[src/rtl/wb_arbiter_n.sv]
// wb_arbiter_n: N-master to 1-slave Wishbone classic arbiter.
// Supports round-robin or fixed priority, holds the grant for as long as the
// winning master keeps CYC high, and can end a stalled cycle with an ERR.

module wb_arbiter_n #(
    parameter int N_MASTERS  = 2,
    parameter int ADDR_WIDTH = 32,
    parameter int DATA_WIDTH = 32,
    parameter int ARB_MODE   = 0,
    parameter int TIMEOUT    = 1024
) (
    input  logic                                clk_i,
    input  logic                                rst_ni,
    input  logic [N_MASTERS-1:0]                m_cyc_i,
    input  logic [N_MASTERS-1:0]                m_stb_i,
    input  logic [N_MASTERS-1:0]                m_we_i,
    input  logic [N_MASTERS*ADDR_WIDTH-1:0]     m_adr_i,
    input  logic [N_MASTERS*DATA_WIDTH-1:0]     m_dat_i,
    input  logic [N_MASTERS*(DATA_WIDTH/8)-1:0] m_sel_i,
    output logic [DATA_WIDTH-1:0]               m_dat_o,
    output logic [N_MASTERS-1:0]                m_ack_o,
    output logic [N_MASTERS-1:0]                m_err_o,
    output logic                                s_cyc_o,
    output logic                                s_stb_o,
    output logic                                s_we_o,
    output logic [ADDR_WIDTH-1:0]               s_adr_o,
    output logic [DATA_WIDTH-1:0]               s_dat_o,
    output logic [DATA_WIDTH/8-1:0]             s_sel_o,
    input  logic [DATA_WIDTH-1:0]               s_dat_i,
    input  logic                                s_ack_i,
    input  logic                                s_err_i,
    output logic [N_MASTERS-1:0]                grant_o
);

    localparam int SEL_WIDTH = DATA_WIDTH / 8;
    localparam int GW        = (N_MASTERS > 1) ? $clog2(N_MASTERS) : 1;
    localparam int CW        = (TIMEOUT > 0) ? $clog2(TIMEOUT + 1) : 1;

    // The abort decision is taken on the cycle the count would reach TIMEOUT,
    // so the error lands on the cycle right after TIMEOUT stalled beats.
    localparam logic [CW-1:0] CNT_LAST = CW'((TIMEOUT > 0) ? TIMEOUT - 1 : 0);
    localparam logic [CW-1:0] CNT_MAX  = CW'(TIMEOUT);

    localparam logic [1:0] ST_IDLE  = 2'd0;
    localparam logic [1:0] ST_BUSY  = 2'd1;
    localparam logic [1:0] ST_ABORT = 2'd2;

    logic [1:0]           state;
    logic [1:0]           state_next;
    logic [N_MASTERS-1:0] grant;
    logic [GW-1:0]        last_grant;
    logic [CW-1:0]        count;
    logic [N_MASTERS-1:0] req;
    logic                 any_req;
    logic [GW-1:0]        winner;
    logic                 busy;
    logic                 abort;
    logic                 cur_cyc;
    logic                 stall;
    logic                 timeout_hit;

    // last_grant always names the master currently holding the bus while BUSY,
    // so it doubles as the select for the slave-side mux.
    assign req      = m_cyc_i & m_stb_i;
    assign any_req  = |req;
    assign busy     = (state == ST_BUSY);
    assign abort    = (state == ST_ABORT);
    assign cur_cyc  = m_cyc_i[last_grant];

    assign s_cyc_o  = busy & cur_cyc;
    assign s_stb_o  = busy & m_stb_i[last_grant];
    assign s_we_o   = busy & m_we_i[last_grant];
    assign s_adr_o  = busy ? m_adr_i[int'(last_grant)*ADDR_WIDTH +: ADDR_WIDTH] : '0;
    assign s_dat_o  = busy ? m_dat_i[int'(last_grant)*DATA_WIDTH +: DATA_WIDTH] : '0;
    assign s_sel_o  = busy ? m_sel_i[int'(last_grant)*SEL_WIDTH +: SEL_WIDTH] : '0;

    assign m_dat_o  = s_dat_i;
    assign m_ack_o  = busy ? (grant & {N_MASTERS{s_ack_i}}) : '0;
    assign m_err_o  = busy  ? (grant & {N_MASTERS{s_err_i}}) :
                      abort ? grant : '0;
    assign grant_o  = grant;

    assign stall       = s_stb_o & ~s_ack_i & ~s_err_i;
    assign timeout_hit = (TIMEOUT != 0) && busy && cur_cyc && stall && (count == CNT_LAST);

    // Pick the next owner: rotating search after the last owner, or lowest index.
    always_comb begin
        int  idx;
        logic found;
        winner = '0;
        found  = 1'b0;
        idx    = 0;
        if (ARB_MODE == 1) begin
            for (int i = N_MASTERS - 1; i >= 0; i--) begin
                if (req[i]) winner = GW'(i);
            end
        end else begin
            for (int i = 1; i <= N_MASTERS; i++) begin
                idx = int'(last_grant) + i;
                if (idx >= N_MASTERS) idx = idx - N_MASTERS;
                if (!found && req[idx]) begin
                    winner = GW'(idx);
                    found  = 1'b1;
                end
            end
        end
    end

    // Next-state decode; dropping CYC releases the bus even mid-beat.
    always_comb begin
        state_next = state;
        case (state)
            ST_IDLE:  if (any_req) state_next = ST_BUSY;
            ST_BUSY: begin
                if (!cur_cyc)         state_next = ST_IDLE;
                else if (timeout_hit) state_next = ST_ABORT;
            end
            ST_ABORT: state_next = ST_IDLE;
            default:  state_next = ST_IDLE;
        endcase
    end

    // State, grant register and round-robin history.
    always_ff @(posedge clk_i or negedge rst_ni) begin
        if (!rst_ni) begin
            state      <= ST_IDLE;
            grant      <= '0;
            last_grant <= GW'(N_MASTERS - 1);
        end else begin
            state <= state_next;
            if (state == ST_IDLE && any_req) begin
                grant      <= N_MASTERS'(1) << winner;
                last_grant <= winner;
            end else if (state_next == ST_IDLE) begin
                grant <= '0;
            end
        end
    end

    // Stall counter: counts unanswered strobes, clears on any response or exit.
    always_ff @(posedge clk_i or negedge rst_ni) begin
        if (!rst_ni) begin
            count <= '0;
        end else if (busy && stall && state_next == ST_BUSY) begin
            if (TIMEOUT != 0 && count != CNT_MAX) count <= count + 1'b1;
        end else begin
            count <= '0;
        end
    end

endmodule

[config.mk]
export PLATFORM = asap7
export DESIGN_NAME = wb_arbiter_n
export DESIGN_NICKNAME = d
export VERILOG_FILES = /design/src/rtl/wb_arbiter_n.sv
export SDC_FILE = /design/constraint.sdc
export NUM_CORES = 1
export LEC_CHECK = 0
export BUFFER_PORTS_ARGS = -buffer_cell BUFx2_ASAP7_75t_R
export CORE_MARGIN = 0.75
export CORE_UTILIZATION = 41
export CORNER = TC
export CTS_BUF_LIST = BUFx2_ASAP7_75t_R BUFx4_ASAP7_75t_R BUFx8_ASAP7_75t_R
export CTS_CLUSTER_DIAMETER = 10
export DETAILED_ROUTE_END_ITERATION = 7
export PLACE_DENSITY = 0.89
export SYNTH_ARGS = -nofsm -noshare
export SYNTH_HDL_FRONTEND = slang
export SYNTH_SLANG_ARGS = --single-unit
[constraint.sdc]
# times in ps, capacitances in fF
create_clock -name clk_i -period 420 [get_ports clk_i]
set_clock_uncertainty 20 [all_clocks]
set_input_delay 126 -clock clk_i [delete_from_list [all_inputs] [get_ports clk_i]]
set_output_delay 126 -clock clk_i [all_outputs]
set_load 5 [all_outputs]
Yosys cells after proc, flatten, opt, wreduce, memory -nomap -nowiden
Index checks and enable logic that the tools add are counted.

word-level totals
  bits in registers = 16
  input bits = 178
  output and inout bits = 109
  word-level logic and storage cells = 77

operators by class
  add/subtract/negate cells = 5
  order comparisons = 5
  eq/ne operators = 6
  shifts and indexed selects = 4
  mux-type cells = 31
  bitwise logic cells = 10
  reduce and logical (&&, ||, !) cells = 12

operator list
  cell                   number
  $mux 32                4
  $shiftx 64x7->32       2
  $lt 32x3->1 const B    2
  $mux 11                2
  $mux 2                 8
  $mux 1                 15
  $add 11x1->11 const B  1
  $eq 11x10->1 const B   1
  $ne 11x11->1 const B   1
  $shiftx 8x4->4         1
  $logic_and 1x1->1      7
  $and 2x2->2            3
  $and 1x1->1            5
  $eq 2x1->1 const B     2
  $logic_not 2->1        2
  $mux 4                 1
  $pmux 2 s2             1
  $sub 3x2->4 const B    1
  $add 1x2->3 const B    1
  $ge 3x2->1 const B     1
  $sub 2x2->3 const B    1
  $add 1x1->2 const B    1
  $eq 2x2->1 const B     1
  $ge 2x2->1 const B     1
  other kinds (7)        8

Logic depth before layout (Yosys ltp)
Gate-level depths: netlist (run 1).

  word-level depth = 13
  gate-level depth with buffers = 6
  depth with buffers taken out = 5

Least setup slack after synthesis (run 1)
OpenSTA, ideal clock, no wires.

  path type = input -> output
  start = in m_cyc_i[0]
  end = out s_cyc_o
  arrival = 219.2 ps
  required time = 274.0 ps
  path slack = 54.8 ps
  stages on the path = 4
  path buffers = 0
  cell sequence = AND2x2 > AO21x1 > NAND2x1 > INVx1

between the ends
  cells in the longest elaborated chain, start to end = 3

RTL lines
  item                                        line  RTL
  start, declared                             14    input logic [N_MASTERS-1:0] m_cyc_i,
  $mux 1 (not written as such) (2 in series)  68    assign cur_cyc = m_cyc_i[last_grant];
  $and 1x1->1                                 70    assign s_cyc_o = busy & cur_cyc;
  end, declared                               23    output logic s_cyc_o,

Every way passes these cells. The select of a mux whose other input is x is not followed.

Worst setup path after layout (run 1)
  start = reg last_grant
  end = out s_adr_o[24]

between the ends
  cells in the longest elaborated chain, start to end = 2

RTL lines
  item                    line  RTL
  start, declared         51    logic [GW-1:0] last_grant;
  start signal, assigned  128   last_grant <= GW'(N_MASTERS - 1);
  start signal, assigned  133   last_grant <= winner;
  $shiftx 64x7->32        73    assign s_adr_o = busy ? m_adr_i[int'(last_grant)*ADDR_WIDTH +: ADDR_WIDTH] : '0;
  $mux 32                 73
  end, declared           26    output logic [ADDR_WIDTH-1:0] s_adr_o,

Every way passes these cells.

==> impl_metrics.ini, run 1 <==
[cells_and_area]
insertedDiodeCount = 0
fill_cells = 443
nets = 721
area_growth_pct = 54.67
multiInputGateArea_sq_um = 25.63
seq_area_sq_um = 6.065
drive_above_1_share_pct = 72.88
finalNonFillerCells = 608

[setup_path]
cp-start-kind = flip-flop
path_max_fanout = 26
end_kind = output pin
cpMaxStageDelayCell = DFFASRHQNx1
cp_cell_sequence = BUFx3 > BUFx4f > AND2x2 > AO21x1 > AND2x2 > BUFx2
cp_data_arrival_time_ps = 271
crit_type = reg2out
worstPathRequired_ps = 274
slowest_delay_ps = 64
cp_common_cell = AND2x2

[cts]
cts_tree = done
clock_path_buffers = 2
numCtsBuffers = 3
root_buffer = BUFx2
cts_sinks = 16
clk_latency_ps = 44
htreeDepth = 1
cts_hold_buf = 0
cts.clk_slew.worst_paths_ps = 26

[die]
ioPinCount = 287
dieArea_sq_um = 113.9
dieWidth_um = 10.67
die_y_um = 10.67
core.rowCount = 33
start_util_pct = 42.44
core_area_sq_um = 81.31

[synthesis]
synth_flop_cell = DFFASRHQNx1
netlist_area_sq_um = 34.51
syn_inst = 346
synth-seq-area-share_pct = 17.57
synth_seq_cells = 16
avgSynthCellArea_sq_um = 0.09974
synth_cell_types = 23
synthArstFlopShare_pct = 100.0
synth_warnings = 1

[timing]
rsz0062_at_grt = yes
fin_crit_ps = 416.6
worstMarginPinSlew_ps = 73.07
slew_violations = 0
setup_viol = 0
hold_violations = 0
max_freq_ghz = 2.400
min_period_over_period_pct = 99.20
relSlewSlack_pct = 77.17
finalSetupTns_ps = 0

[global_route]
grt_max_degree = 70
gr-total-overflow = 0
grt_pass1_vias = 3688
grt_usage_pct = 11.67
grt_pass1_wl_mm = 1.703

[power_and_ir_drop]
power.density_nw_per_um2 = 13900
irDropWorstVdd_mv = 3.648
power_leakage_nw = 50.75
p_total_mw = 0.7419

[min_path]
hold_class = reg2reg

[placed_design]
hpwl_um = 971.9
dpl.cell_count = 600
port_buffers = 222
place_congestion = 0.5575

[route]
wirelength_mm = 1.212
dr_wl_m4_um = 194
dr_wl_m3_um = 510
drt-vias-per-instance = 6.298
drtAntennaViolNets = 0
wire_per_inst_um = 1.993
first_pass_iters = 3
drtIter0Drc = 154
drc = 0
wl_m2_um = 380
vias = 3829

[flow_run]
maxCapViolations = 0

[status]
outcome = finished, final reports clean
cells in the final DEF (no fill, tap or decap), drive strengths merged, types with 2 or more instances in the layout:
cell,n
AND2,145
XOR2,3
AND3,15
AND4,2
NAND2,9
TIEHI,16
OR2,3
AO21,74
INV,6
BUF,236
OAI21,4
DFFASRHQN,16
NOR2,4
OR3,3
stage by stage:
step	area (sq um)	utilization [%]	hold slack [ps]	worst slack, ps
final	53.38	65.64	47.25	3.361
after global routing	53.38	65.64	49.84	-7.174
after CTS	50.59	62.22	46.88	0.7173
after detailed placement	50.02	61.52	47.96	26.67
after global placement	50.02	61.52	47.68	26.86
after floorplan	35.17	-	40.65	54.83
power breakdown:
group | switching (mW) | internal, mW | leakage [nW] | total [mW]
sequential | 0.00376 | 0.0348 | 2.34 | 0.0385
clock | 0.0136 | 0.0153 | 0.443 | 0.0289
combinational | 0.345 | 0.329 | 48.0 | 0.674
total | 0.363 | 0.379 | 50.7 | 0.742
flip-flops by register name (all words and copies together), names as in the netlist:
| signal | count |
|---|---|
| last_grant | 1 |
| grant_o | 2 |
| count | 11 |
| state | 2 |
path summary, 6_finish.rpt:
kind                                         from                endpoint  slack (ps)  cells past startpoint
setup reg to reg               state[1]$_DFF_PN0_    count[5]$_DFFE_PN0P_         111                      5
setup / recovery           last_grant$_DFFE_PN1P_             s_adr_o[24]           3                      6
hold reg to reg             count[10]$_DFFE_PN0P_   count[10]$_DFFE_PN0P_          47                      2
max in group asynchronous                  rst_ni  last_grant$_DFFE_PN1P_         270                      1
hold / removal              count[10]$_DFFE_PN0P_   count[10]$_DFFE_PN0P_          47                      2
min in group asynchronous                  rst_ni    count[6]$_DFFE_PN0P_          62                      1
metal layers:
metal | vias to the layer above | track usage, %
M3 | 335 | 21.42
M2 | 1828 | 23.50
M6 | 2 | 1.109
M4 | 180 | 5.632
M1 | 1464 | -
M5 | 20 | 6.424
M7 | - | 0
cell type report:
cell class / count / area share [%]
Clock buffer: 4 / 0.7375
Inverter: 6 / 0.5463
Multi-Input combinational cell: 268 / 48.02
Sequential cell: 16 / 11.36
Tap cell: 66 / 3.606
Tie cell: 16 / 1.311
Timing Repair Buffer: 232 / 34.42
critical path: cells and delay by family (launching register included):
family | cells | cell delay (ps)
AOI/OAI and AO/OA | 1 | 23
and+or+nand+nor | 2 | 51
DFF | 1 | 64
buffers and inverters | 3 | 83
what timing repair did:
item,CTS,global route
pin swaps,0,51
setup buffers,2,1
gates resized for setup,0,78
setup endpoints to repair,69,66
endpoints found under the hold margin,0,0
gates cloned,0,1
synthesized netlist by cell type, types with 2 or more instances:
master,instances,area (sq um)
AND2x2,144,12.60
OR2x2,3,0.2624
OAI21x1,4,0.4666
XOR2x2,3,0.4811
AND4x1,2,0.2041
AND3x2,4,0.4082
INVx1,5,0.2187
NOR2x1,4,0.3499
BUFx2,55,4.010
AND3x1,11,0.9623
DFFASRHQNx1,16,6.065
NAND2x1,9,0.7873
AO21x1,74,6.474
OR3x1,3,0.2624
kinds of logic after synthesis:
family                 Yosys count  synth area share (%)
flip-flops                      16                 17.57
AO/OA/AOI/OAI                   81                 21.17
buffers and inverters           61                 12.42
XOR/XNOR                         3                 1.394
other                            1                0.1267
AND/OR/NAND/NOR                184                 47.32
Power figures use the tool's default switching activity.
==> inputs of run 2 (changes only) <==
--- a/config.mk
+++ b/config.mk
@@ -12,7 +12,9 @@
 export CTS_BUF_LIST = BUFx2_ASAP7_75t_R BUFx4_ASAP7_75t_R BUFx8_ASAP7_75t_R
 export CTS_CLUSTER_DIAMETER = 10
 export DETAILED_ROUTE_END_ITERATION = 7
+export GPL_TIMING_DRIVEN = 0
 export PLACE_DENSITY = 0.89
+export RECOVER_POWER = 50
 export SYNTH_ARGS = -nofsm -noshare
 export SYNTH_HDL_FRONTEND = slang
 export SYNTH_SLANG_ARGS = --single-unit
==> run 2 against run 1 <==
Compared with the run above:
- combinational power down 2%
- worst setup slack better by 7.7 ps
- sequential power down 1%
- sequential share of layout area down 0.63 points
- total power down 2.1%
- hold slack worse by 2.4 ps
- critical path type unchanged
- critical endpoint is now s_adr_o[18]
- largest cell class unchanged
==> impl_metrics.ini, run 2 (same netlist as run 1, synthesis figures left out) <==
[cts]
clk_latency_ps = 44
cts_tree = done
cts_sinks = 16
numCtsBuffers = 3
clock_path_buffers = 2
cts.clk_slew.worst_paths_ps = 28
htreeDepth = 1
root_buffer = BUFx2

[global_route]
gr-total-overflow = 0
grt_usage_pct = 13.23
grt_pass1_wl_mm = 1.927
grt_pass1_vias = 4110
grt_max_degree = 17

[setup_path]
path_max_fanout = 10
cp_data_arrival_time_ps = 263
end_kind = output pin
worstPathRequired_ps = 274
cp-start-kind = flip-flop
crit_type = reg2out

[route]
vias = 4145
wire_per_inst_um = 1.900
drc = 0
drt-vias-per-instance = 6.033
dr_wl_m4_um = 250
drtIter0Drc = 65
dr_wl_m3_um = 545
first_pass_iters = 3
wl_m2_um = 372
wirelength_mm = 1.305
drtAntennaViolNets = 0

[die]
core_area_sq_um = 81.31
die_y_um = 10.67
start_util_pct = 42.44
core.rowCount = 33
ioPinCount = 287
dieArea_sq_um = 113.9
dieWidth_um = 10.67

[power_and_ir_drop]
power.density_nw_per_um2 = 12850
pwr-share-clk_pct = 4.1
switchingPower_mw = 0.3647
intPower_mw = 0.3615
power_leakage_nw = 51.06
p_sw_share_pct = 50.21
irDropWorstVdd_mv = 3.689
p_comb_share_pct = 90.7
seqPwrFrac_pct = 5.2
p_total_mw = 0.7263

[cells_and_area]
fill_cells = 478
nets = 800
final_cell_mix = 294 x BUFx2, 144 x AND2x2, 74 x AO21x1
final_cell_area_sq_um = 56.51
area_growth_pct = 63.75
layout_commonest_cell = BUFx2
drive_above_1_share_pct = 76.33
utilization_pct = 69.50
largest_reg_flops = 11
insertedDiodeCount = 0
top_register = count
finalNonFillerCells = 687

[timing]
finalSetupTns_ps = 0
fin_crit_ps = 409.0
rsz0062_at_grt = yes
slew_violations = 0
setup_viol = 0
relSlewSlack_pct = 77.45
worstMarginPinSlew_ps = 72.15
min_period_over_period_pct = 97.37
hold_violations = 0
max_freq_ghz = 2.445

[flow_run]
maxCapViolations = 0

[status]
outcome = finished, final reports clean

[placed_design]
placed_cell_area_sq_um = 55.61
hpwl_mm = 1.152
port_buffers = 254
place_congestion = 0.5862
dpl.cell_count = 681

[min_path]
hold_class = reg2reg
-- run 2: cell types whose count changed in the layout (fill, tap and decap cells not counted), sizes merged --
cell	before	now
BUF	236	315
-- run 2: worst paths after layout --
| check | from | endpoint | cells after the start | slack, ps |
|---|---|---|---|---|
| setup / recovery | last_grant$_DFFE_PN1P_ | s_adr_o[18] | 6 | 11 |
| hold / removal | grant_o[0]$_DFFE_PN0P_ | grant_o[0]$_DFFE_PN0P_ | 1 | 45 |
| setup reg to reg | count[0]$_DFFE_PN0P_ | count[8]$_DFFE_PN0P_ | 4 | 113 |
| hold reg to reg | grant_o[0]$_DFFE_PN0P_ | grant_o[0]$_DFFE_PN0P_ | 1 | 45 |
| max in group asynchronous | rst_ni | last_grant$_DFFE_PN1P_ | 1 | 273 |
| min in group asynchronous | rst_ni | count[7]$_DFFE_PN0P_ | 1 | 63 |
-- run 2: worst max-delay path, cell delays in order (launching register included) --
cell	delay (ps)
DFFASRHQNx1	59
BUFx3	31
BUFx2	34
AND2x2	25
AO21x1	22
AND2x2	20
BUFx2	26
-- run 2: cell type report --
class | count | area [sq um] | share of cell area (%)
Buffer | 55 | 4.330 | 7.663
Clock buffer | 4 | 0.3937 | 0.6966
Inverter | 6 | 0.2916 | 0.5160
Multi-Input combinational cell | 268 | 24.12 | 42.67
Sequential cell | 16 | 6.065 | 10.73
Tap cell | 66 | 1.925 | 3.406
Tie cell | 16 | 0.6998 | 1.238
Timing Repair Buffer | 256 | 18.69 | 33.08
-- run 2: per-layer routing --
layer / up-vias / part of all wire [%] / track usage [%]
M1: 1622 / - / -
M2: 1892 / 29 / 27.26
M3: 447 / 42 / 25.32
M4: 184 / 19 / 5.776
M5: 0 / 10 / 6.536
M6: 0 / 0 / 0
M7: - / 0 / 0
-- run 2: stage by stage --
| stage | setup slack, ps | hold slack, ps |
|---|---|---|
| floorplan | 54.83 | 40.65 |
| global placement | 14.49 | 46.34 |
| detailed placement | 12.00 | 47.33 |
| CTS | 0.6370 | 45.77 |
| global route | -0.04960 | 47.28 |
| finish | 11.05 | 44.81 |
-- run 2: power by group through the flow --
stage / combinational, mW / clock, mW / sequential, mW
after floorplan: 0.489 / 0 / 0.0390
after global placement: 0.638 / 0 / 0.0395
after detailed placement: 0.642 / 0 / 0.0396
after CTS: 0.652 / 0.0294 / 0.0381
after global routing: 0.685 / 0.0307 / 0.0384
final: 0.659 / 0.0295 / 0.0380
-- run 2: timing repair --
item	4_1_cts	5_1_grt
gates resized for setup	9	12
cloned	0	0
pin swaps	0	0
setup endpoints to repair	71	68
setup buffers	1	1
hold buffers	0	0
==> inputs of run 3 (changes only) <==
==> constraint.sdc (replaced) <==
# times in ps, capacitances in fF
create_clock -name clk_i -period 500 [get_ports clk_i]
set_clock_uncertainty 20 [all_clocks]
set_input_delay 150 -clock clk_i [delete_from_list [all_inputs] [get_ports clk_i]]
set_output_delay 150 -clock clk_i [all_outputs]
set_load 5 [all_outputs]
==> run 3 against run 2 <==
Compared with the run above:
- clock power is 16% lower
- worst setup slack better by 32 ps
- combinational power is 18% lower
- global-route usage hardly changed
- wire length is 0.46% lower
- sequential share of layout area is 0.10 points higher
- critical path depth stayed put
- first-iteration DRC count is 6.2% higher
- via count hardly changed
- total power is 18% lower
- cell count is 0.29% lower
- die area stayed put
- largest cell class unchanged
==> impl_metrics.ini, run 3 (same netlist as run 1, synthesis figures left out) <==
[timing]
hold_violations = 0
rsz0062_at_grt = no
fin_crit_ps = 457.0
worstMarginPinSlew_ps = 72.58
max_freq_ghz = 2.188
finalSetupTns_ps = 0
setup_ws_ps = 43.00
setup_viol = 0
min_period_over_period_pct = 91.40
slew_violations = 0
relSlewSlack_pct = 77.32

[cells_and_area]
nets = 798
largest_reg_flops = 11
drive_above_1_share_pct = 76.09
top_register = count
insertedDiodeCount = 0
final_cell_mix = 312 x BUFx2, 144 x AND2x2, 74 x AO21x1
area_growth_pct = 62.23
layout_commonest_cell = BUFx2

[placed_design]
place_congestion = 0.5862
port_buffers = 254
hpwl_mm = 1.152
place_ws_ps = 44.00

[power_and_ir_drop]
p_comb_share_pct = 90.4
p_sw_share_pct = 51.08
irDropWorstVdd_mv = 3.072
power.density_nw_per_um2 = 10640
power_leakage_nw = 50.04
pwr-share-clk_pct = 4.2
seqPwrFrac_pct = 5.4
switchingPower_mw = 0.3042
intPower_mw = 0.2913

[die]
start_util_pct = 42.44
core_area_sq_um = 81.31
ioPinCount = 287
dieArea_sq_um = 113.9
dieWidth_um = 10.67
core.rowCount = 33
die_y_um = 10.67

[route]
dr_wl_m3_um = 541
drtAntennaViolNets = 0
drtIter0Drc = 69
vias = 4141
dr_wl_m4_um = 241
drt-vias-per-instance = 6.045
first_pass_iters = 2
drc = 0
wl_m2_um = 378
wire_per_inst_um = 1.896
wirelength_mm = 1.299

[global_route]
grt_pass1_wl_mm = 1.923
grt_max_degree = 17
grt_pass1_vias = 4099
grt_usage_pct = 13.20
gr-total-overflow = 0

[setup_path]
critPathTopFamily = buffers and inverters
cpMaxStageDelayCell = DFFASRHQNx1
reg2reg_depth = 4
worstSetupStartpoint = state[0]$_DFF_PN0_
slowest_delay_ps = 72
cp_cell_sequence = INVx1 > AND2x2 > BUFx2 > BUFx2 > AND3x1 > BUFx2
crit_type = reg2out
end_kind = output pin
cp-start-kind = flip-flop
reg2reg_from = count[0]$_DFFE_PN0P_
cp_data_arrival_time_ps = 287
cp_common_cell = BUFx2
worstPathRequired_ps = 330
cp_num_cells = 6
path_max_fanout = 10
crit_buf_inv = 4

[cts]
cts_tree = done
cts_hold_buf = 0
root_buffer = BUFx2
htreeDepth = 1
cts_setup_buffers = 0
clk_latency_ps = 44
cts_resized = 0
cts.clk_slew.worst_paths_ps = 28
cts_sinks = 16
numCtsBuffers = 3
clock_path_buffers = 2

[min_path]
min_from = grant_o[0]$_DFFE_PN0P_
hold_depth = 1
hold_class = reg2reg

[status]
outcome = finished, final reports clean

[flow_run]
maxCapViolations = 0
[run 3: changes by cell type in the layout (fill, tap and decap cells not counted), sizes merged]
cell,delta
BUF,-2
[run 3: metrics by stage]
step	cells	utilization [%]	instance area [sq um]	hold slack (ps)	power, mW
after CTS	685	68.87	56.00	45.77	0.5982
after global placement	681	68.39	55.61	46.34	0.5690
after global routing	685	68.85	55.99	47.28	0.6188
after detailed placement	681	68.39	55.61	47.33	0.5729
final	685	68.85	55.99	44.71	0.5956
after floorplan	361	-	35.17	40.65	0.4436
[run 3: path summary, 6_finish.rpt]
| path | slack [ps] | endpoint |
|---|---|---|
| min in group asynchronous | 87 | count[5]$_DFFE_PN0P_ |
| max in group asynchronous | 328 | last_grant$_DFFE_PN1P_ |
| worst min-delay path | 45 | grant_o[0]$_DFFE_PN0P_ |
| worst max-delay path | 43 | m_ack_o[0] |
| worst max register to register | 190 | count[8]$_DFFE_PN0P_ |
| worst min register to register | 45 | grant_o[0]$_DFFE_PN0P_ |
[run 3: layer usage]
metal  part of all wire, %  track usage (%)  up-vias
M1                       -                -     1618
M2                      29            27.26     1887
M7                       0                0        -
M3                      42            25.18      452
M6                       0                0        0
M5                      11            6.536        0
M4                      19            5.776      184
[run 3: layout make-up]
| cell class | instances | area (sq um) |
|---|---|---|
| Inverter | 6 | 0.2770 |
| Timing Repair Buffer | 254 | 18.52 |
| Clock buffer | 4 | 0.3937 |
| Multi-Input combinational cell | 268 | 24.10 |
| Tie cell | 16 | 0.6998 |
| Sequential cell | 16 | 6.065 |
| Tap cell | 66 | 1.925 |
| Fill cell | 479 | 25.33 |
| Buffer | 55 | 4.010 |
[run 3: power by group through the flow]
stage	sequential, mW	combinational [mW]	clock, mW
3_5_place_dp	0.0333	0.540	0
6_report	0.0324	0.538	0.0248
4_1_cts	0.0325	0.541	0.0247
5_1_grt	0.0328	0.560	0.0258
3_3_place_gp	0.0332	0.536	0
2_1_floorplan	0.0328	0.411	0
[run 3: worst register-to-register path, stage by stage, from the launching register on]
cell	delay, ps
DFFASRHQNx1	84
OR5x1	67
OR4x1	61
XOR2x2	43
AND2x2	20
